**config.mk**
```make
export PLATFORM = ihp-sg13g2
export DESIGN_NAME = axis_ad5791_cfg_seq
export DESIGN_NICKNAME = d
export VERILOG_FILES = /design/src/rtl/axis_ad5791_cfg_seq.sv
export SDC_FILE = /design/constraint.sdc
export NUM_CORES = 1
export LEC_CHECK = 0
export BUFFER_PORTS_ARGS = -buffer_cell sg13g2_buf_4
export CORE_MARGIN = 20
export CORE_UTILIZATION = 43
export CTS_BUF_LIST = sg13g2_buf_2 sg13g2_buf_4 sg13g2_buf_8
export CTS_CLUSTER_DIAMETER = 200
export DETAILED_ROUTE_END_ITERATION = 10
export PLACE_DENSITY = 0.66
export SETUP_SLACK_MARGIN = 0.2
export SYNTH_ARGS = -nofsm -noshare
export SYNTH_HDL_FRONTEND = slang
export SYNTH_SLANG_ARGS = --single-unit
```
**constraint.sdc**
```tcl
create_clock -name a_clk -period 4 [get_ports a_clk]
set_input_delay 0.8 -clock a_clk [delete_from_list [all_inputs] [get_ports a_clk]]
set_output_delay 0.8 -clock a_clk [all_outputs]
set_load 0.01 [all_outputs]
```
**src/rtl/axis_ad5791_cfg_seq.sv**
```systemverilog
// axis_ad5791_cfg_seq
// Sequences control-register writes to a bank of AD5791 DACs through a shared
// SPI serializer. For each axis selected in axis_mask the word is presented on
// the config stream for one serializer phase, a send is requested, the
// serializer's busy/idle handshake is followed (with a timeout on the busy
// edge), and send is released for one phase before moving to the next axis.
//
// Optional feature: define AD5791_CFG_SOFTRESET_EN to precede every
// ctrl_word write with a software-reset write (0x400004) to the same axis.
module axis_ad5791_cfg_seq #(
    parameter int NUM_DAC           = 6,
    parameter int DAC_WORD_WIDTH    = 24,
    parameter int SAXIS_TDATA_WIDTH = 32,
    parameter int TIMEOUT_CYCLES    = 4096
) (
    input  logic                         a_clk,
    input  logic                         a_resetn,
    input  logic                         start,
    input  logic [DAC_WORD_WIDTH-1:0]    ctrl_word,
    input  logic [NUM_DAC-1:0]           axis_mask,
    input  logic                         dac_ready,
    output logic                         configuration_mode,
    output logic [2:0]                   configuration_axis,
    output logic                         configuration_send,
    output logic [SAXIS_TDATA_WIDTH-1:0] M_AXISCFG_tdata,
    output logic                         M_AXISCFG_tvalid,
    output logic                         busy,
    output logic                         done,
    output logic [NUM_DAC-1:0]           skipped
);

    localparam int TMO_W = $clog2(TIMEOUT_CYCLES + 1);

    typedef enum logic [2:0] {
        S_IDLE, S_LOAD, S_SEND, S_WAIT_LOW, S_WAIT_HIGH, S_RELEASE, S_NEXT, S_EXIT
    } state_t;

    state_t                    state;
    logic [NUM_DAC-1:0]        mask_q;
    logic [DAC_WORD_WIDTH-1:0] word_q;
    logic [2:0]                ptr;
    logic [2:0]                phase_cnt;
    logic [TMO_W-1:0]          tmo_cnt;

    // {found, index} of the lowest set bit of m at or above position lo.
    function automatic logic [3:0] next_axis(input logic [NUM_DAC-1:0] m, input int lo);
        logic [3:0] r;
        r = '0;
        for (int i = NUM_DAC - 1; i >= 0; i--) begin
            if (i >= lo && m[i]) r = {1'b1, 3'(i)};
        end
        return r;
    endfunction

    logic [3:0]                first_hit;
    logic [3:0]                later_hit;
    logic [DAC_WORD_WIDTH-1:0] first_word;
    logic                      next_load;
    logic [2:0]                next_ptr;
    logic [DAC_WORD_WIDTH-1:0] next_word;

    assign first_hit = next_axis(axis_mask, 0);
    assign later_hit = next_axis(mask_q, int'(ptr) + 1);

`ifdef AD5791_CFG_SOFTRESET_EN
    localparam logic [DAC_WORD_WIDTH-1:0] SOFT_RESET_WORD = DAC_WORD_WIDTH'(24'h400004);

    // High while the pass in flight is the software-reset write of the axis.
    logic reset_pass;

    assign first_word = SOFT_RESET_WORD;

    // After a soft-reset pass the same axis gets ctrl_word; otherwise move on.
    // NOTE: every signal driven here gets a value on every path, so no latch is inferred.
    always_comb begin
        next_load = later_hit[3];
        next_ptr  = later_hit[2:0];
        next_word = SOFT_RESET_WORD;
        if (reset_pass) begin
            next_load = 1'b1;
            next_ptr  = ptr;
            next_word = word_q;
        end
    end
`else
    assign first_word = ctrl_word;
    assign next_load  = later_hit[3];
    assign next_ptr   = later_hit[2:0];
    assign next_word  = word_q;
`endif

    // Sequencer FSM; every output is a register set on state entry.
    // NOTE: sequential state uses non-blocking assignments so all registers update together.
    always_ff @(posedge a_clk or negedge a_resetn) begin
        if (!a_resetn) begin
            state              <= S_IDLE;
            mask_q             <= '0;
            word_q             <= '0;
            ptr                <= '0;
            phase_cnt          <= '0;
            tmo_cnt            <= '0;
            configuration_mode <= 1'b0;
            configuration_axis <= '0;
            configuration_send <= 1'b0;
            M_AXISCFG_tdata    <= '0;
            M_AXISCFG_tvalid   <= 1'b0;
            busy               <= 1'b0;
            done               <= 1'b0;
            skipped            <= '0;
`ifdef AD5791_CFG_SOFTRESET_EN
            reset_pass         <= 1'b0;
`endif
        end else begin
            done <= 1'b0;
            case (state)
                S_IDLE: begin
                    if (start) begin
                        if (axis_mask == '0) begin
                            done <= 1'b1;
                        end else begin
                            mask_q             <= axis_mask;
                            word_q             <= ctrl_word;
                            skipped            <= '0;
                            busy               <= 1'b1;
                            configuration_mode <= 1'b1;
                            ptr                <= first_hit[2:0];
                            configuration_axis <= first_hit[2:0];
                            M_AXISCFG_tdata    <= SAXIS_TDATA_WIDTH'(first_word);
                            M_AXISCFG_tvalid   <= 1'b1;
                            phase_cnt          <= '0;
                            state              <= S_LOAD;
`ifdef AD5791_CFG_SOFTRESET_EN
                            reset_pass         <= 1'b1;
`endif
                        end
                    end
                end
                S_LOAD: begin
                    phase_cnt <= phase_cnt + 3'd1;
                    if (phase_cnt == 3'd7) begin
                        configuration_send <= 1'b1;
                        state              <= S_SEND;
                    end
                end
                S_SEND: begin
                    tmo_cnt <= '0;
                    state   <= S_WAIT_LOW;
                end
                S_WAIT_LOW: begin
                    if (!dac_ready) begin
                        state <= S_WAIT_HIGH;
                    end else if (tmo_cnt == TMO_W'(TIMEOUT_CYCLES)) begin
                        skipped[ptr]       <= 1'b1;
                        configuration_send <= 1'b0;
                        M_AXISCFG_tvalid   <= 1'b0;
                        phase_cnt          <= '0;
                        state              <= S_RELEASE;
                    end else begin
                        tmo_cnt <= tmo_cnt + TMO_W'(1);
                    end
                end
                S_WAIT_HIGH: begin
                    if (dac_ready) begin
                        configuration_send <= 1'b0;
                        M_AXISCFG_tvalid   <= 1'b0;
                        phase_cnt          <= '0;
                        state              <= S_RELEASE;
                    end
                end
                S_RELEASE: begin
                    phase_cnt <= phase_cnt + 3'd1;
                    if (phase_cnt == 3'd7) state <= S_NEXT;
                end
                S_NEXT: begin
                    if (next_load) begin
                        ptr                <= next_ptr;
                        configuration_axis <= next_ptr;
                        M_AXISCFG_tdata    <= SAXIS_TDATA_WIDTH'(next_word);
                        M_AXISCFG_tvalid   <= 1'b1;
                        phase_cnt          <= '0;
                        state              <= S_LOAD;
`ifdef AD5791_CFG_SOFTRESET_EN
                        reset_pass         <= ~reset_pass;
`endif
                    end else begin
                        configuration_mode <= 1'b0;
                        busy               <= 1'b0;
                        done               <= 1'b1;
                        state              <= S_EXIT;
                    end
                end
                S_EXIT: begin
                    state <= S_IDLE;
                end
                default: begin
                    state <= S_IDLE;
                end
            endcase
        end
    end

endmodule

```
# Word level (Yosys, flattened, before mapping)
# Cells that the tools add are included.
# word_totals
reg_bits	94
in_bits	34
wordCells	131
# classes
n_lt_le_gt_ge	8
eq_ne	20
addsub	3
bitwise	2
n_mux	61
reduce_logical	25
# ops
op	count
$mux 32	3
$mux 3	23
$pmux 32 s2	1
$mux 13	2
$pmux 13 s2	1
$mux 4	6
$mux 6	4
$pmux 3 s8	1
$ne 2x2->1 const B	10
$eq 3x3->1 const B	5
$pmux 3 s5	1
$reduce_and 7->1	2
$add 13x1->13 const B	1
$eq 13x13->1 const B	1
$mux 1	12
$pmux 6 s2	1
$reduce_and 5->1	2
$ge 1x4->1 const A	2
$ge 2x4->1 const A	2
$ge 3x4->1 const A	2
$reduce_and 4->1	2
$logic_and 1x1->1	7
$eq 3x2->1 const B	2
$logic_not 6->1	1
21 further kinds	25

# Longest topological paths before layout
# Gate-level depths: netlist of the first run.
# logic_depth
ltp_word	11
ltp_mapped	10
depth_no_buf	6

# Worst setup path before layout of the first run
# OpenSTA, ideal clock, no wires.
# synth_path
kind	input port to flip-flop
from	in start
to	reg word_q[11], in the netlist next_word[11]
setup_time_ps	122
required_ps	3878
stages	6
setup_slack_ps	2229
arrival_time_ps	1649
cell_sequence	inv_1 nor4_1 and2_1 buf_2 buf_2 mux2_1
# synth_between
elab_chain_cells	1
# synth_rtl
item	line	rtl
start: declaration	18	input logic start,
$reduce_and 3->1 (no line)	-	
end signal: assignment	122	word_q <= ctrl_word;
end: declaration	40	logic [DAC_WORD_WIDTH-1:0] word_q;
# Every way passes these cells.
# A chain may end at the register's enable or synchronous reset.

# Worst setup path in the final report of the first run
# layout_path
from	in start
to	reg word_q[6], in the netlist next_word[6]
# The elaborated chain is that of the path after synthesis.

==> reports/qor.yml, run 1 <==
synth_cells: 427
synth_top_area_share: 0.553
first_pass_iters: 4
cp_slowest_cell: "nor4_1"
leakage_nw: 549
fin_crit_ns: 2.18
final_nets: 566
place_area_mm2: 0.00860
grt.overflow.total: 0
drt_iter0_drc: 190
yosys_warnings: 1
synth_area_leaders: "dfrbpq_1, a21oi_1, mux2_1"
syn-cell-area_mm2: 0.00754
vias_per_cell: 5.90
finalClockSkew_ns: 0.00760
cts_buffers: 17
rsz0062_at_grt: "no"
cts_tree: "built"
area_growth_pct: 20.1
crit_fanout: 8
start_kind: "input pin"
detail_route.wirelength_um: 13500
diodes: 0
start_util: 0.444
violations: "fanout limit"
post-cts-setup-buffers: 0
dr_total_vias: 3192
slowest_delay_ns: 0.34
layout_common_cells: "dfrbpq_1, buf_4, a21oi_1"
fin_hold_ws_ns: 0.299
power_density_mw_per_mm2: 344
finalSetupViolCount: 0
portBuffers: 71
grt_pass1_vias: 3470
required_ns: 4.22
crit_top_cell: "buf_1"
grt_pass1_wl_um: 21400
clkLatencyLatePin_ns: 0.34
maxCapViolations: 0
fanout_violations: 1
grt_max_degree: 17
synth-seq-cells: 85
irDropWorstVdd_uv: 5470
drive_gt1_frac: 0.165
coreArea_mm2: 0.0170
dr_wl_metal4_um: 152
period_share: 0.545
grt_antenna_before_repair: 0
ant_nets: 0
ys_seq_area_frac: 0.553
place_hpwl_um: 10600
finalMaxSlewViolations: 0
die_area_mm2: 0.0297
place.gp.congestion: 0.537
status: "complete, but fails checks"
maxSlewHeadroom: 0.830
reg2reg_depth: 6
setup_tns_ns: 0
dr_wl_metal3_um: 6320
root_buffer: "buf_4"
ys.flop_type: "dfrbpq_1"
rows: 34
wire_per_inst_um: 24.9
wl_metal2_um: 7000
top_layer_used: "Metal4"
io_pins: 80
stdcell_area_mm2: 0.00905
drc_errors: 0
hold_class: "register to register"
arrival_ns: 2.40
max-clock-path-buffers: 2
max_clock_freq_mhz: 458
final_common_cell: "dfrbpq_1"
fp.dieH_um: 172
htree_num_levels: 4
cts_resized: 0
track_usage: 0.0639
rrSetupSlack_ns: 2.11
critPathCaptureType: "register"
cts_sinks: 85
die_x_um: 172
yosysTopAreaCell: "dfrbpq_1"
crit_type: "input pin to register"
hold_buffers: 0
worst_slew_pin_slew_ns: 0.427
tapCellCount: 0
syn_area_per_cell_um2: 17.6
path_cells: "buf_4 > inv_1 > nor4_1 > and2_1 > buf_1 > buf_1 > buf_1 > mux2_1"
hold_violations: 0
hold_path_depth: 2
synth.distinct_cells: 31
clk_pin_slew_worst_paths_ns: 0.03
power breakdown:
group / switching, mW / total, mW / internal [mW]
Sequential: 0.145 / 1.75 / 1.61
Combinational: 0.396 / 0.826 / 0.430
Clock: 0.218 / 0.528 / 0.310
cell usage after synthesis, drive strengths merged (2+ instances only):
cell / instances
nand2b: 9
a21o: 5
and4: 4
nor2b: 27
nand3b: 2
nor2: 59
nor4: 7
a22oi: 3
buf: 33
inv: 16
nand2: 18
o21ai: 19
dfrbpq: 85
a21oi: 66
a221oi: 3
nand3: 6
xnor2: 8
nor3: 7
nand4: 5
mux2: 30
and2: 5
xor2: 5
cell families (layout without fill, tap and decap cells):
family                    count (synthesis)  in the layout  synth area share
buffers and inverters                    49            156            0.0537
other                                     1              8          0.000963
AOI/OAI and AO/OA                        96             96             0.121
DFF                                      85             85             0.553
muxes                                    30             30            0.0722
and+or+nand+nor                         153            153             0.175
xor gates and xnor gates                 13             13            0.0250
cell type report:
class	count	area [um2]
Inverter	16	87.1
Timing Repair Buffer	112	1330
Fill cell	944	7920
Tie cell	8	58.1
Multi-Input combinational cell	292	2960
Clock buffer	17	392
Clock inverter	11	59.9
Sequential cell	85	4160
flip-flops by register name (all words and copies together), names as in the netlist:
name	flops
M_AXISCFG_tdata	24
M_AXISCFG_tvalid	1
busy	1
configuration_send	1
done	1
mask_q	5
next_word	24
phase_cnt	3
ptr	3
skipped	6
state	3
tmo_cnt	13
final timing paths:
check                                start           end
worst min-delay path            skipped[0]    skipped[0]
max in group asynchronous         a_resetn    skipped[3]
min in group asynchronous         a_resetn  next_word[9]
worst min register to register  skipped[0]    skipped[0]
worst max-delay path                 start  next_word[6]
worst max register to register    state[0]  next_word[6]
stage by stage:
step	utilization	setup WS (ns)	cells	total power, mW
floorplan	-	2.23	434	2.27
global route	0.533	1.65	541	3.27
finish	0.533	1.82	541	3.11
detailed placement	0.507	1.46	513	2.60
CTS	0.533	1.81	541	3.13
global placement	0.507	1.52	513	2.58
routing by layer:
layer / up-vias / GRT usage
Metal4: 0 / 0
Metal1: 1726 / -
Metal3: 35 / 0.107
Metal2: 1431 / 0.154
Metal5: - / 0
worst max-delay path: cells and delay by family:
family	cells	cell delay, ns
buffers and inverters	5	0.77
multiplexers	1	0.21
AND/OR/NAND/NOR	2	0.62
Note: power is estimated with default switching activity, not from simulation.
==> inputs of run 2 (changes only) <==
==> constraint.sdc (replaced) <==
create_clock -name a_clk -period 2.1 [get_ports a_clk]
set_input_delay 0.42 -clock a_clk [delete_from_list [all_inputs] [get_ports a_clk]]
set_output_delay 0.42 -clock a_clk [all_outputs]
set_load 0.01 [all_outputs]
==> run 2 against run 1 <==
Compared with the run above: the run still ends with fanout limit unresolved; design area rose by 1.8%; cell count is 1.1% higher; sequential share of layout area decreased by 0.81 points; critical endpoint is now M_AXISCFG_tdata[16]; highest routed layer unchanged.
==> reports/qor.yml, run 2 (same netlist as run 1, synthesis figures left out) <==
path_cells: "nor4_1 > a21oi_1 > a21oi_1 > buf_8 > buf_8 > nor2_1 > a21oi_1"
htree_num_levels: 4
power_mw: 6.03
die_area_mm2: 0.0297
final_nets: 572
rsz0062_at_grt: "no"
crit_top_cell: "a21oi_1"
grt_antenna_before_repair: 0
diodes: 0
drive_gt1_frac: 0.179
finalSetupViolCount: 0
post-cts-setup-buffers: 0
cp_slowest_cell: "a21oi_1"
crit_type: "register to register"
fp.dieH_um: 172
cts_sinks: 85
root_buffer: "buf_4"
wl_metal2_um: 7150
required_ns: 2.31
drt_iter0_drc: 176
crit_fanout: 8
critPathCaptureType: "register"
grt.overflow.total: 0
power_density_mw_per_mm2: 655
clkLatencyLatePin_ns: 0.34
place_hpwl_um: 10800
fanout_violations: 1
track_usage: 0.0649
fin_crit_ns: 1.53
detail_route.wirelength_um: 13700
grt_max_degree: 17
tapCellCount: 0
start_kind: "register"
layout_common_cells: "dfrbpq_1, buf_4, a21oi_1"
setup_tns_ns: 0
worst_slew_pin_slew_ns: 0.406
hold_buffers: 0
slowest_delay_ns: 0.34
coreArea_mm2: 0.0170
fill_cells: 939
grt_pass1_vias: 3478
cts_buffers: 17
maxSlewHeadroom: 0.838
area_growth_pct: 22.2
maxCapViolations: 0
arrival_ns: 1.74
vias_per_cell: 5.90
cts_tree: "built"
dr_wl_metal3_um: 6400
setup_slack_ns: 0.565
hold_violations: 0
wire_per_inst_um: 25.0
ant_nets: 0
status: "complete, but fails checks"
irDropWorstVdd_uv: 4870
rows: 34
finalClockSkew_ns: 0.00569
pre_cts_ws_ns: 0.341
portBuffers: 71
hold_class: "input pin to register"
period_share: 0.731
io_pins: 80
die_x_um: 172
dr_total_vias: 3229
clk_pin_slew_worst_paths_ns: 0.03
final_common_cell: "dfrbpq_1"
leakage_nw: 544
first_pass_iters: 4
max-clock-path-buffers: 2
finalMaxSlewViolations: 0
max_clock_freq_mhz: 652
drc_errors: 0
violations: "fanout limit"
grt_pass1_wl_um: 21900
final_core_util: 0.543
place.gp.congestion: 0.539
cts_resized: 0
dr_wl_metal4_um: 142
start_util: 0.444
## run 2: final cells by class
| class | instances | area, um2 | share of cell area |
|---|---|---|---|
| clock buffers | 17 | 392 | 0.0426 |
| repair buffers | 118 | 1490 | 0.162 |
| tie cells | 8 | 58.1 | 0.00630 |
| inverters | 16 | 87.1 | 0.00946 |
| flip-flops and latches | 85 | 4160 | 0.452 |
| multi-input cells | 292 | 2960 | 0.321 |
| clock inverters | 11 | 59.9 | 0.00650 |
## run 2: final timing paths
path	startpoint	slack, ns	to	cells past startpoint
max in group asynchronous	a_resetn	1.26	state[1]	3
setup / recovery	state[0]	0.57	M_AXISCFG_tdata[16]	7
setup reg to reg	state[0]	0.57	M_AXISCFG_tdata[16]	7
hold / removal	dac_ready	0.27	configuration_send	2
hold reg to reg	skipped[3]	0.29	skipped[3]	2
min in group asynchronous	a_resetn	0.29	next_word[9]	1
## run 2: metal layers
layer,share of wire,vias to the layer above,GRT usage
Metal5,0,-,0
Metal2,0.52,1448,0.155
Metal1,-,1746,-
Metal3,0.47,35,0.109
Metal4,0.010,0,0
## run 2: stage by stage
| step | std cells | hold WS (ns) | area (um2) |
|---|---|---|---|
| 2_1_floorplan | 434 | 0.287 | 7590 |
| 3_3_place_gp | 519 | 0.281 | 8760 |
| 3_5_place_dp | 519 | 0.282 | 8760 |
| 4_1_cts | 547 | 0.258 | 9210 |
| 5_1_grt | 547 | 0.245 | 9210 |
| 6_report | 547 | 0.268 | 9210 |
## run 2: critical path, delay by kind of cell (launching register included)
| family | cells | cell delay [ns] |
|---|---|---|
| flip-flops | 1 | 0.24 |
| AO/OA/AOI/OAI | 3 | 0.55 |
| buffers and inverters | 2 | 0.27 |
| AND/OR/NAND/NOR | 2 | 0.34 |
## run 2: power breakdown
group          internal [mW]  switching (mW)  total (mW)
clock                  0.590           0.422        1.01
combinational          0.908           0.763        1.67
sequential              3.07           0.281        3.35
==> inputs of run 3 (changes only) <==
==> constraint.sdc (replaced) <==
create_clock -name a_clk -period 1.5 [get_ports a_clk]
set_input_delay 0.3 -clock a_clk [delete_from_list [all_inputs] [get_ports a_clk]]
set_output_delay 0.3 -clock a_clk [all_outputs]
set_load 0.01 [all_outputs]
==> run 3 against run 2 <==
Compared with the run above: clock skew fell by 0.0023 ns; non-clock buffer count rose by 21; register-to-register slack got worse by 0.32 ns; first-iteration DRC count fell by 1.1%; cell count rose by 3.8%; combinational power rose by 47%; critical path depth rose by 1; clock power rose by 40%; wire length rose by 5.4%; maximum frequency rose by 23%; sequential power rose by 41%; the run still ends with fanout limit unresolved; hold slack got worse by 0.12 ns.
==> reports/qor.yml, run 3 (same netlist as run 1, synthesis figures left out) <==
status: "complete, but fails checks"
violations: "fanout limit"
cts_tree: "built"
hold_path_end: "configuration_send"
hold_class: "input pin to register"
maxCapViolations: 0
p_switching_mw: 2.13
rows: 34
p_sw_frac: 0.248
hold_path_depth: 2
dr_total_vias: 3338
grt.overflow.total: 0
start_kind: "register"
vias_per_cell: 5.88
p_clk_frac: 0.164
period_share: 0.835
drt_iter0_drc: 174
finalSetupViolCount: 0
die_x_um: 172
fanout_violations: 1
min-delay-start: "dac_ready"
portBuffers: 71
crit_fanout: 7
reg2reg_depth: 8
stdcell_count: 568
dp.cells: 532
slowest_delay_ns: 0.23
crit_type: "register to register"
coreArea_mm2: 0.0170
wire_per_inst_um: 25.4
diodes: 0
root_buffer: "buf_4"
path_cells: "nor4_2 > buf_2 > a22oi_1 > a21oi_2 > buf_4 > buf_2 > nor2_1 > a221oi_1"
grt_max_degree: 17
fin_crit_ns: 1.25
place_area_mm2: 0.00890
rrSetupSlack_ns: 0.25
ant_nets: 0
crit_top_cell: "buf_2"
leakage_nw: 532
tapCellCount: 0
seq_power_share: 0.551
finalMaxSlewViolations: 0
start_util: 0.444
detail_route.wirelength_um: 14400
track_usage: 0.0676
first_pass_iters: 4
power_density_mw_per_mm2: 906
grt_antenna_before_repair: 0
htree_num_levels: 4
clk_pin_slew_worst_paths_ns: 0.03
hold_buffers: 0
intPower_mw: 6.47
fp.dieH_um: 172
place_hpwl_um: 11300
power_frac_comb: 0.286
grt_pass1_wl_um: 22500
io_pins: 80
clkLatencyLatePin_ns: 0.33
cp_slowest_cell: "dfrbpq_1"
cts_buffers: 17
path_delay_family: "buffers and inverters"
max_clock_freq_mhz: 798
drc_errors: 0
critPathCaptureType: "register"
irDropWorstVdd_uv: 6380
worst_slew_pin_slew_ns: 0.237
final_common_cell: "dfrbpq_1"
stdcell_area_mm2: 0.00949
die_area_mm2: 0.0297
grt_pass1_vias: 3524
max-clock-path-buffers: 2
area_growth_pct: 25.9
required_ns: 1.68
regToRegStartpoint: "state[2]"
maxSlewHeadroom: 0.906
cts_sinks: 85
r2r_end: "ptr[2]"
rsz0062_at_grt: "yes"
final_nets: 593
finalClockSkew_ns: 0.00342
hold_violations: 0
arrival_ns: 1.44
path_buf_inv: 3
place.gp.congestion: 0.538
drive_gt1_frac: 0.227
layout_common_cells: "dfrbpq_1, buf_4, a21oi_1"
run 3: cell count changes in the layout (fill, tap and decap cells not counted), sizes merged:
cell	previous run	this run
buf	135	156
run 3: cell type report:
type                            count  area [um2]
Multi-Input combinational cell    292        3020
Timing Repair Buffer              139        1710
Clock inverter                     11        59.9
Fill cell                         924        7480
Inverter                           16        87.1
Tie cell                            8        58.1
Sequential cell                    85        4170
Clock buffer                       17         392
run 3: how the worst max path moves through the flow:
stage / slack, ns / cells past startpoint / to / from
2_1_floorplan: 0.23 / 6 / next_word[11] / start
3_3_place_gp: 0.09 / 9 / M_AXISCFG_tdata[9] / axis_mask[3]
3_5_place_dp: -0.08 / 10 / M_AXISCFG_tdata[22] / axis_mask[3]
4_1_cts: 0.20 / 9 / ptr[2] / ptr[0]
5_1_grt: 0.15 / 8 / ptr[2] / state[2]
6_report: 0.25 / 8 / ptr[2] / state[2]
run 3: what timing repair did:
item / 4_1_cts / 5_1_grt
gates resized for setup: 3 / 16
setup endpoints to repair: 7 / 35
setup buffers: 1 / 7
pin swaps: 0 / 6
run 3: power groups by stage:
| stage | sequential, mW | combinational (mW) | clock [mW] |
|---|---|---|---|
| 2_1_floorplan | 4.68 | 1.37 | 0 |
| 3_3_place_gp | 4.74 | 2.33 | 0 |
| 3_5_place_dp | 4.75 | 2.40 | 0 |
| 4_1_cts | 4.73 | 2.42 | 1.44 |
| 5_1_grt | 4.82 | 2.70 | 1.52 |
| 6_report | 4.74 | 2.46 | 1.41 |
run 3: routing by layer:
metal | track usage | vias up | wire length, um
Metal1 | - | 1783 | -
Metal2 | 0.165 | 1516 | 7590
Metal3 | 0.112 | 39 | 6640
Metal4 | 0 | 0 | 207
Metal5 | 0 | - | 0
run 3: stage by stage:
step	power [mW]	hold slack [ns]	utilization	TNS, ns	worst slack [ns]
2_1_floorplan	6.04	0.287	-	0	0.229
3_3_place_gp	7.07	0.280	0.524	0	0.0938
3_5_place_dp	7.15	0.281	0.524	-0.335	-0.0788
4_1_cts	8.59	0.139	0.552	0	0.203
5_1_grt	9.05	0.122	0.559	0	0.149
6_report	8.60	0.151	0.559	0	0.247
